===== src/rtl/bj_predict_resolve_unit.sv =====
`default_nettype none
// ============================================================================
//  Module   : bj_predict_resolve_unit
//  Purpose  : Resolves RV32IM branch/jump conditions in EX and drives PC_SEL.
//             A direct-mapped table of saturating counters predicts the
//             direction for the IF stage. Mispredictions are flagged against
//             the prediction carried down the pipeline, and saturating
//             branch/mispredict performance counters are maintained.
//  Ports    : CLK, RESET          - clock, synchronous active-high reset
//             IF_PC / PRED_TAKEN  - fetch-side lookup and prediction
//             EX_VALID, EX_STALL  - EX qualifiers (stall freezes all state)
//             EX_PC, BRANCH_JUMP  - EX instruction PC and op code
//             DATA1, DATA2        - rs1 / rs2 operands
//             EX_PRED_TAKEN       - prediction made in IF for this op
//             PC_SEL, MISPREDICT  - combinational resolution results
//             BRANCH_CNT          - resolved conditional branch count
//             MISPRED_CNT         - mispredicted conditional branch count
//  Revision : 1.0 - initial release
// ============================================================================
module bj_predict_resolve_unit #(
  parameter int XLEN        = 32,
  parameter int BHT_ENTRIES = 16,
  parameter int CTR_BITS    = 2,
  parameter int PERF_BITS   = 32
) (
  input  logic                 CLK,
  input  logic                 RESET,
  input  logic [XLEN-1:0]      IF_PC,
  output logic                 PRED_TAKEN,
  input  logic                 EX_VALID,
  input  logic                 EX_STALL,
  input  logic [XLEN-1:0]      EX_PC,
  input  logic [3:0]           BRANCH_JUMP,
  input  logic [XLEN-1:0]      DATA1,
  input  logic [XLEN-1:0]      DATA2,
  input  logic                 EX_PRED_TAKEN,
  output logic                 PC_SEL,
  output logic                 MISPREDICT,
  output logic [PERF_BITS-1:0] BRANCH_CNT,
  output logic [PERF_BITS-1:0] MISPRED_CNT
);

  localparam int c_idx = $clog2(BHT_ENTRIES);
  // Weakly not-taken: MSB clear, all lower bits set.
  localparam logic [CTR_BITS-1:0] c_ctr_init = {1'b0, {(CTR_BITS-1){1'b1}}};

  // --------------------------------------------------------------------------
  // Condition resolution
  // --------------------------------------------------------------------------
  logic [2:0] w_funct3;
  logic       w_is_cond;
  logic       w_is_jump;
  logic       w_cond_legal;
  logic       w_cond_taken;

  assign w_funct3     = BRANCH_JUMP[2:0];
  assign w_is_cond    = BRANCH_JUMP[3];
  assign w_is_jump    = (BRANCH_JUMP == 4'b0001);
  // funct3 010/011 have no branch meaning.
  assign w_cond_legal = w_is_cond && (w_funct3[2:1] != 2'b01);

  always_comb begin
    w_cond_taken = 1'b0;
    // Operands only looked at for conditional ops so X on DATA cannot leak.
    if (w_is_cond) begin
      case (w_funct3)
        3'b000:  w_cond_taken = (DATA1 == DATA2);
        3'b001:  w_cond_taken = (DATA1 != DATA2);
        3'b100:  w_cond_taken = ($signed(DATA1) < $signed(DATA2));
        3'b101:  w_cond_taken = !($signed(DATA1) < $signed(DATA2));
        3'b110:  w_cond_taken = (DATA1 < DATA2);
        3'b111:  w_cond_taken = !(DATA1 < DATA2);
        default: w_cond_taken = 1'b0;
      endcase
    end
  end

  logic w_update;

  assign PC_SEL     = EX_VALID && (w_is_jump || (w_is_cond && w_cond_taken));
  // Jumps are excluded; target prediction for them lives elsewhere.
  assign MISPREDICT = EX_VALID && w_cond_legal && (PC_SEL != EX_PRED_TAKEN);
  assign w_update   = EX_VALID && !EX_STALL && w_cond_legal;

  // --------------------------------------------------------------------------
  // Branch history table
  // --------------------------------------------------------------------------
  logic [c_idx-1:0]    w_if_idx;
  logic [c_idx-1:0]    w_ex_idx;
  logic [CTR_BITS-1:0] w_ctr_cur;
  logic [CTR_BITS-1:0] w_ctr_next;
  logic [CTR_BITS-1:0] bht_q [BHT_ENTRIES];
  logic [CTR_BITS-1:0] bht_d [BHT_ENTRIES];

  assign w_if_idx  = IF_PC[c_idx+1:2];
  assign w_ex_idx  = EX_PC[c_idx+1:2];
  // Lookup reads the stored table only: a same-cycle update is not bypassed.
  assign PRED_TAKEN = bht_q[w_if_idx][CTR_BITS-1];
  assign w_ctr_cur  = bht_q[w_ex_idx];

  always_comb begin
    w_ctr_next = w_ctr_cur;
    if (PC_SEL) begin
      if (w_ctr_cur != {CTR_BITS{1'b1}}) w_ctr_next = w_ctr_cur + CTR_BITS'(1);
    end else begin
      if (w_ctr_cur != {CTR_BITS{1'b0}}) w_ctr_next = w_ctr_cur - CTR_BITS'(1);
    end
  end

  always_comb begin
    bht_d = bht_q;
    if (w_update) bht_d[w_ex_idx] = w_ctr_next;
  end

  always_ff @(posedge CLK) begin
    if (RESET) begin
      for (int i = 0; i < BHT_ENTRIES; i++) bht_q[i] <= c_ctr_init;
    end else begin
      bht_q <= bht_d;
    end
  end

  // --------------------------------------------------------------------------
  // Saturating performance counters
  // --------------------------------------------------------------------------
  logic [PERF_BITS-1:0] branch_cnt_q, branch_cnt_d;
  logic [PERF_BITS-1:0] mispred_cnt_q, mispred_cnt_d;

  always_comb begin
    branch_cnt_d  = branch_cnt_q;
    mispred_cnt_d = mispred_cnt_q;
    if (w_update && (branch_cnt_q != {PERF_BITS{1'b1}}))
      branch_cnt_d = branch_cnt_q + PERF_BITS'(1);
    if (w_update && MISPREDICT && (mispred_cnt_q != {PERF_BITS{1'b1}}))
      mispred_cnt_d = mispred_cnt_q + PERF_BITS'(1);
  end

  always_ff @(posedge CLK) begin
    if (RESET) begin
      branch_cnt_q  <= '0;
      mispred_cnt_q <= '0;
    end else begin
      branch_cnt_q  <= branch_cnt_d;
      mispred_cnt_q <= mispred_cnt_d;
    end
  end

  assign BRANCH_CNT  = branch_cnt_q;
  assign MISPRED_CNT = mispred_cnt_q;

  // PC bits outside the index field play no part in prediction.
  logic unused_pc_bits;
  assign unused_pc_bits = ^{IF_PC[XLEN-1:c_idx+2], IF_PC[1:0],
                            EX_PC[XLEN-1:c_idx+2], EX_PC[1:0]};

endmodule
`default_nettype wire

===== config.mk =====
export PLATFORM = asap7
export DESIGN_NAME = bj_predict_resolve_unit
export DESIGN_NICKNAME = d
export VERILOG_FILES = /design/src/rtl/bj_predict_resolve_unit.sv
export SDC_FILE = /design/constraint.sdc
export NUM_CORES = 1
export LEC_CHECK = 0
export BUFFER_PORTS_ARGS = -buffer_cell BUFx3_ASAP7_75t_R
export CORE_MARGIN = 2.5
export CORE_UTILIZATION = 45
export CORNER = TC
export DETAILED_ROUTE_END_ITERATION = 8
export PLACE_DENSITY_LB_ADDON = 0.3
export SYNTH_ARGS = -nofsm -noshare
export SYNTH_HDL_FRONTEND = slang
export SYNTH_SLANG_ARGS = --single-unit

===== constraint.sdc =====
# times in ps, capacitances in fF
create_clock -name CLK -period 930 [get_ports CLK]
set_input_delay 93 -clock CLK [delete_from_list [all_inputs] [get_ports CLK]]
set_output_delay 93 -clock CLK [all_outputs]
set_load 2 [all_outputs]

==> results.md, run 1 <==
- On the final layout, the worst clock skew is 7.42 ps.
- The worst reg2reg path depth is 11.
- The worst-margin pin slew is 256 ps.
- A synthesized cell averages 0.118 um2.
- The post-synth net total is 939.
- After routing the design area is 111 um2.
- The post-placement cell area is 108 um2.
- The signal on the critical path passes through OR5x1 -> OR4x1 -> OR2x2 -> OR5x1 -> OR4x1 -> OR3x1 -> OR3x1 -> AND2x4 -> AND3x1 -> AO21x1 -> OA211x2.
- Of the total power, registers draw 0.495.
- From bottom edge to top edge, the die measures 19.5 um.
- Timing analysis after detailed placement gives a worst setup slack of 354 ps.
- The first global-routing pass estimated 3260 um of wire.
- The hold-critical path endpoint is MISPRED_CNT[31]$_SDFFE_PP0P_.
- The post-route total power is 0.246 mW.
- The number of gates resized after cts is 0.
- The HPWL reported at the end of detailed placement is 1700 um.
- In the final design database the tool counted 1068 nets.
- The slowest cell on the critical path is DFFHQNx1_ASAP7_75t_R.
- Relative to the synthesized area, the layout overhead comes to 17.1%.
- TritonCTS built the clock tree.
- The switching power is 0.0754 mW.
- The floorplan step defined a die boundary enclosing 380 um2.
- For this design the top-level I/O count stands at 204.
- Counting instances, the worst hold path has a depth of 1.
- The antenna diode count is 0.
- The endpoint identified for the worst register-to-register timing path is MISPRED_CNT[20]$_SDFFE_PP0P_.
- Entering global routing, the biggest net connects 68 pins.
- The maximum clock path buffer count is 2.
- The post-route core utilization is 0.546.
- For this run, the leading register cell type out of synthesis is DFFHQNx1_ASAP7_75t_R.
- The worst path meets setup with 358 ps of slack.
- The core outline area is 202 um2.
- For this run, the total global-route usage over all layers was measured as 0.0645.
- The sequential fraction of the synthesis area is 0.296.
- The arrival time at the worst endpoint is 639 ps.
- The static leakage is 104 nW.
- STA classifies the critical path startpoint as a register.
- The final max-slew violation count is 0.
- The initial standard-cell utilization of the core is 0.467.
- The number of hold violations in the final report is 0.
- Of the total synthesized cell area, the portion taken by AND, OR, NAND and NOR gates is 0.277.
- The cell-internal power is 0.171 mW.
- The fraction of power spent switching nets is 0.306.
- The clock transition at the registers of the reported paths is 33 ps.
- The critical path capture point type is a register.
- The final layout contains routed wiring with a total length of 2100 um.
- Of the total power, combinational logic draws 0.207.
- The total iterations of the first detailed-routing run is 3.
- In this run, placement finished with an instance count of 1024.
- The maximum fanout encountered on the critical timing path is 14.
- The routed wire length per instance is 2.02 um.
- The count of vias placed by the detailed router is 7230.
- The register-to-register path setup slack is 358 ps.
- The critical path contains buffers and inverters numbering 0 combined.
- The number of buffer cells added on primary ports is 147.
- The top cell types in the final layout, fill and taps aside, are BUFx3_ASAP7_75t_R (147), INVx1_ASAP7_75t_R (131), DFFHQNx1_ASAP7_75t_R (96), NAND2x1_ASAP7_75t_R (84), AO21x1_ASAP7_75t_R (66).
- The cell family with the largest share of critical-path delay is simple AND/OR/NAND/NOR gates.
- Dividing the detail-routed via count by the number of cells gives 6.95.
- The clock root buffer is BUFx4_ASAP7_75t_R.
- Post-CTS timing repair inserted 0 buffers for setup.
- The critical path is of the reg2reg type.
- The fill cell instance count of the final layout is 1123.
- The startpoint of the worst setup timing path is MISPRED_CNT[2]$_SDFFE_PP0P_.
- The share of total power dissipated in the clock network is 0.299.
- The most common library cell in the layout ignoring fill and taps is BUFx3_ASAP7_75t_R.
- The origin of the critical flop-to-flop path is MISPRED_CNT[2]$_SDFFE_PP0P_.
- For the finished layout, the period the worst path requires is 572 ps.
- The later pin in the worst-skew pair is clocked with a latency of 71 ps.
- The share of the clock period used by the worst path is 0.615.
- The overall overflow remaining after global route is 0.
- Adding up every negative setup slack in the final design gives 0 ps.
- The xor/xnor share of the synthesized area is 0.0696.
- The worst ir drop on vdd is 675 uV.
- The last weighted congestion value of the routability-driven placer is 0.542.
- The yosys synthesis warning count is 1.
- The gate count of the mapped netlist is 802.
- For this design, the CTS-stage hold fixing added 0 buffers.
- The delay of the slowest critical-path stage is 69 ps.
- The total of endpoints with negative setup slack in the final report is 0.
- The max-capacitance violation count is 0.
- The share of the synthesized area in compound gates (AO/OA/AOI/OAI) is 0.254.
- The width of the die is 19.5 um.
- The floorplan has 52 rows.
- Of the total synthesized cell area, the portion taken by full adders, half adders and majority gates is 0.0194.
- Power spread over the standard cell area amounts to 2230 mW/mm2.
- The final standard cell count with taps included and fillers excluded is 1040.
- CTS built an H-tree with a depth of 3.
- The number of global-route vias before repair is 6665.
- The post-synthesis instance area is 94.5 um2.
- Across all hold checks on the routed design, the worst slack comes to 55.4 ps.
- The number of different library cells used by synthesis comes to 36.
- The path class of the tightest hold or removal check is reg2reg.
- The fmax is 1750 MHz.
- The number of clock sinks is 96.
- At the worst endpoint, the required time is 997 ps.
- In the final layout, the share of cells above drive strength 1 is 0.381.
- Setup repair after global routing left no endpoint under its margin.
- The launch point of the worst hold path is MISPRED_CNT[31]$_SDFFE_PP0P_.
- The number of clock buffers added by TritonCTS is 9.
- The run finished with clean final reports.
- The combinational family with the most area after synthesis is simple AND/OR/NAND/NOR gates.
- The worst pin sits at a relative slew slack of 0.201.
- The first routing iteration left 218 violations.
- Of all flip-flops after synthesis, the portion carrying an async set or reset was 0.
- The post-synthesis sequential element count is 96.
- In the routed design, unresolved DRC markers number 0.
- The count of nets left with antenna violations after detail routing is 0.
## sequential cells by signal (all words and copies together), names as in the netlist
| name | count |
|---|---|
| bht_q | 32 |
| BRANCH_CNT | 32 |
| MISPRED_CNT | 32 |
## power by group through the flow
| stage | registers (mW) | logic (mW) | clock network (mW) |
|---|---|---|---|
| 2_1_floorplan | 0.127 | 0.0368 | 0 |
| 3_3_place_gp | 0.127 | 0.0510 | 0 |
| 3_5_place_dp | 0.127 | 0.0511 | 0 |
| 4_1_cts | 0.122 | 0.0512 | 0.0746 |
| 5_1_grt | 0.122 | 0.0535 | 0.0785 |
| 6_report | 0.122 | 0.0509 | 0.0736 |
## cells in the mapped netlist, types with 9 or more instances
master / number / area share
OR3x1_ASAP7_75t_R: 34 / 0.031
DFFHQNx1_ASAP7_75t_R: 96 / 0.30
NAND2x1_ASAP7_75t_R: 84 / 0.078
AO221x1_ASAP7_75t_R: 10 / 0.015
AOI21x1_ASAP7_75t_R: 9 / 0.011
OA211x2_ASAP7_75t_R: 51 / 0.063
INVx1_ASAP7_75t_R: 132 / 0.061
BUFx2_ASAP7_75t_R: 26 / 0.020
AO21x1_ASAP7_75t_R: 66 / 0.061
AND4x1_ASAP7_75t_R: 15 / 0.016
AND2x2_ASAP7_75t_R: 41 / 0.038
OAI21x1_ASAP7_75t_R: 14 / 0.017
OR2x2_ASAP7_75t_R: 18 / 0.017
MAJx2_ASAP7_75t_R: 14 / 0.019
OR4x1_ASAP7_75t_R: 13 / 0.014
OA21x2_ASAP7_75t_R: 13 / 0.014
NOR2x1_ASAP7_75t_R: 12 / 0.011
XNOR2x2_ASAP7_75t_R: 40 / 0.068
AND3x1_ASAP7_75t_R: 57 / 0.053
## worst max-delay path by stage
stage                                         endpoint  slack (ps)  depth (start not counted)
final                     MISPRED_CNT[20]$_SDFFE_PP0P_         358                         11
after floorplan           MISPRED_CNT[18]$_SDFFE_PP0P_         409                         12
after CTS                 MISPRED_CNT[20]$_SDFFE_PP0P_         360                         11
after global placement    MISPRED_CNT[18]$_SDFFE_PP0P_         356                         12
after global routing      MISPRED_CNT[20]$_SDFFE_PP0P_         342                         11
after detailed placement  MISPRED_CNT[18]$_SDFFE_PP0P_         354                         12
## cell type report
cell class	count	area (um2)	share of cell area
clock buffers	9	0.919	0.00830
clock inverters	7	1.46	0.0132
inverters	132	5.79	0.0523
multi-input cells	545	58.6	0.529
flip-flops and latches	96	28.0	0.253
well taps	104	3.03	0.0274
repair buffers	147	12.9	0.116
## cell families (layout without fill, tap and decap cells)
| family | Yosys count | in the layout |
|---|---|---|
| AOI/OAI and AO/OA | 203 | 203 |
| and+or+nand+nor | 287 | 287 |
| xor gates and xnor gates | 41 | 41 |
| adders and majority gates | 14 | 14 |
| DFF | 96 | 96 |
| buffers and inverters | 161 | 295 |
## worst register-to-register path, stage by stage (launching register included)
cell and delay (ps):
DFFHQNx1_ASAP7_75t_R 69, OR5x1_ASAP7_75t_R 65, OR4x1_ASAP7_75t_R 54, OR2x2_ASAP7_75t_R 34, OR5x1_ASAP7_75t_R 61, OR4x1_ASAP7_75t_R 52
OR3x1_ASAP7_75t_R 44, OR3x1_ASAP7_75t_R 35, AND2x4_ASAP7_75t_R 25, AND3x1_ASAP7_75t_R 59, AO21x1_ASAP7_75t_R 37, OA211x2_ASAP7_75t_R 35
## layer usage
layer / track usage / routed length [um] / up-vias
M2: 0.137 / 808 / 3798
M1: - / - / 3013
M3: 0.119 / 938 / 334
M7: 0 / 0 / -
M6: 0 / 0 / 0
M4: 0.0329 / 232 / 85
M5: 0.0273 / 119 / 0
Note: power is estimated with default switching activity, not from simulation.
==> inputs of run 2 (changes only) <==
==> constraint.sdc (replaced) <==
# times in ps, capacitances in fF
create_clock -name CLK -period 570 [get_ports CLK]
set_input_delay 57 -clock CLK [delete_from_list [all_inputs] [get_ports CLK]]
set_output_delay 57 -clock CLK [all_outputs]
set_load 2 [all_outputs]
==> run 2 against run 1 <==
Via count increased by 0.77%. Clock-buffer cell count increased by 2. Cell area rose by 0.90%. Setup slack got worse by 330 ps. Clock skew shrank 0.30 ps.
==> results.md, run 2 (synthesized netlist as in run 1, its figures left out) <==
- The maximum clock path buffer count is 2.
- Power comes to 0.430 mW.
- For this run, the slowest stage of the critical path takes 68 ps.
- The cell family with the largest share of critical-path delay is simple AND/OR/NAND/NOR gates.
- The tool flagged a number of max-cap violations equal to 0.
- The initial standard-cell utilization of the core is 0.467.
- The flow ran to the end, and the final reports show no timing, DRC or antenna violations.
- The via-per-instance ratio is 6.98.
- The critical path in this run is classified as reg2reg.
- Setup total negative slack on the finished layout was measured at 0 ps.
- The later-pin clock latency in the skew report is 71 ps.
- Setup repair after global routing left no endpoint under its margin.
- The last weighted congestion value of the routability-driven placer is 0.539.
- The layout has 1128 filler cells.
- From bottom edge to top edge, the die measures 19.5 um.
- In the layout the commonest cells are BUFx3_ASAP7_75t_R (150), INVx1_ASAP7_75t_R (131), DFFHQNx1_ASAP7_75t_R (96), NAND2x1_ASAP7_75t_R (84), AO21x1_ASAP7_75t_R (66).
- On the final layout, the worst clock skew is 7.12 ps.
- Buffers inserted to repair hold after CTS numbered 0.
- The clock period minus final worst setup slack is 544 ps.
- The worst slew margin relative to its limit is 0.0928.
- The worst setup path is launched from a register.
- Power spread over the standard cell area amounts to 3860 mW/mm2.
- The routed design has 2100 um of wire.
- In the routed design, unresolved DRC markers number 0.
- Traced cell by cell, the critical path runs through OR5x1 -> OR4x1 -> OR2x2 -> OR5x1 -> OR4x1 -> OR3x1 -> OR3x1 -> AND2x4 -> NAND2x2 -> BUFx6f -> OAI21x1 -> OA211x2.
- IR analysis of the VDD net gives a maximum drop of 1240 uV.
- The number of global-route vias before repair is 6697.
- The most common library cell in the layout ignoring fill and taps is BUFx3_ASAP7_75t_R.
- The total iterations of the first detailed-routing run is 4.
- The final max-slew violation count is 0.
- The post-layout net count is 1072.
- The number of top-level pins is 204.
- The total of endpoints with negative setup slack in the final report is 0.
- At the worst endpoint, the required time is 634 ps.
- The clock transition at the registers of the reported paths is 35 ps.
- In this run the horizontal extent of the chip is 19.5 um.
- The number of clock sinks is 96.
- The routed wire length per instance is 2.01 um.
- The critical path capture point type is a register.
- The antenna diode count is 0.
- In the final layout, the share of cells above drive strength 1 is 0.384.
- The fmax is 1840 MHz.
- The TritonCTS buffer count is 9.
- The count of vias placed by the detailed router is 7286.
- The share of the clock period used by the worst path is 0.955.
- The detail route stage leaves a number of antenna-violating nets equal to 0.
- Once the clock tree was built, the resizer swapped 0 gates to a different size.
- Entering global routing, the biggest net connects 68 pins.
- The path class of the lowest-slack min-delay path is in2reg.
- Detailed placement finished with a half-perimeter wire length of 1710 um.
- The area enclosed by the die boundary is 380 um2.
- In this run the core area contains 52 standard-cell rows.
- The slowest cell on the critical path is DFFHQNx1_ASAP7_75t_R.
- In this run the tool buffered the top-level ports with 147 buffer cells.
- The number of levels the H-tree was split into is 3.
- The wire length of the first global-routing pass is 3280 um.
- The clock root buffer is BUFx4_ASAP7_75t_R.
- The static leakage is 106 nW.
- The register-to-register path setup slack is 26 ps.
- The detailed router finished its first iteration with 224 violations.
- The arrival time at the worst endpoint is 608 ps.
- The total area inside the core boundary comes to 202 um2.
- Relative to the synthesized area, the layout overhead comes to 18.1%.
- The area occupied by registers is 28.0 um2.
- The worst-margin pin slew is 290 ps.
- For this run, the total global-route usage over all layers was measured as 0.0651.
- The number of hold violations in the final report is 0.
- The total buffers and inverters traversed by the critical path is 1.
- The overall overflow remaining after global route is 0.
- The area occupied by multi-input gates is 58.6 um2.
- The maximum fanout encountered on the critical timing path is 15.
- TritonCTS built the clock tree.
- The number of setup buffers added after CTS is 0.
run 2: changes by cell type in the layout (fill, tap and decap cells not counted), sizes merged:
cell,previous run,this run
BUF,156,162
INV,136,134
run 2: through the flow:
step	cell area, um2	utilization	cells	hold WS, ps	setup WS [ps]
final	112	0.551	1044	26.7	25.7
after floorplan	94.5	-	802	54.6	48.9
after detailed placement	109	0.537	1028	57.1	33.5
after global routing	112	0.551	1044	26.1	11.6
after CTS	112	0.551	1044	28.4	29.5
after global placement	109	0.537	1028	56.3	34.6
run 2: where the power goes:
| group | internal (mW) | switching, mW |
|---|---|---|
| combinational | 0.0420 | 0.0415 |
| clock | 0.0700 | 0.0777 |
| sequential | 0.198 | 0.000511 |
| total | 0.310 | 0.120 |
run 2: worst register-to-register path, delay by kind of cell, from the launching register on:
family / cells / stage delay (ps)
AOI/OAI and AO/OA: 2 / 47
DFF: 1 / 68
and+or+nand+nor: 9 / 392
buffers and inverters: 1 / 34
run 2: final timing paths:
kind | end | start | cells after the start
worst min register to register | MISPRED_CNT[31]$_SDFFE_PP0P_ | MISPRED_CNT[31]$_SDFFE_PP0P_ | 1
worst max-delay path | MISPRED_CNT[6]$_SDFFE_PP0P_ | MISPRED_CNT[2]$_SDFFE_PP0P_ | 12
worst min-delay path | MISPRED_CNT[15]$_SDFFE_PP0P_ | RESET | 2
worst max register to register | MISPRED_CNT[6]$_SDFFE_PP0P_ | MISPRED_CNT[2]$_SDFFE_PP0P_ | 12
run 2: area by class of cell:
cell class                      instances  share of cell area
Inverter                              132              0.0519
Clock buffer                           11              0.0161
Sequential cell                        96               0.251
Clock inverter                          5              0.0105
Multi-Input combinational cell        545               0.525
Timing Repair Buffer                  151               0.119
Tap cell                              104              0.0272
run 2: layer usage:
layer  vias to the layer above  track usage  routed length (um)
M7                           -            0                   0
M6                           0            0                   0
M5                           0       0.0267                 118
M4                          92       0.0368                 249
M3                         369        0.121                 934
M2                        3804        0.136                 796
M1                        3021            -                   -
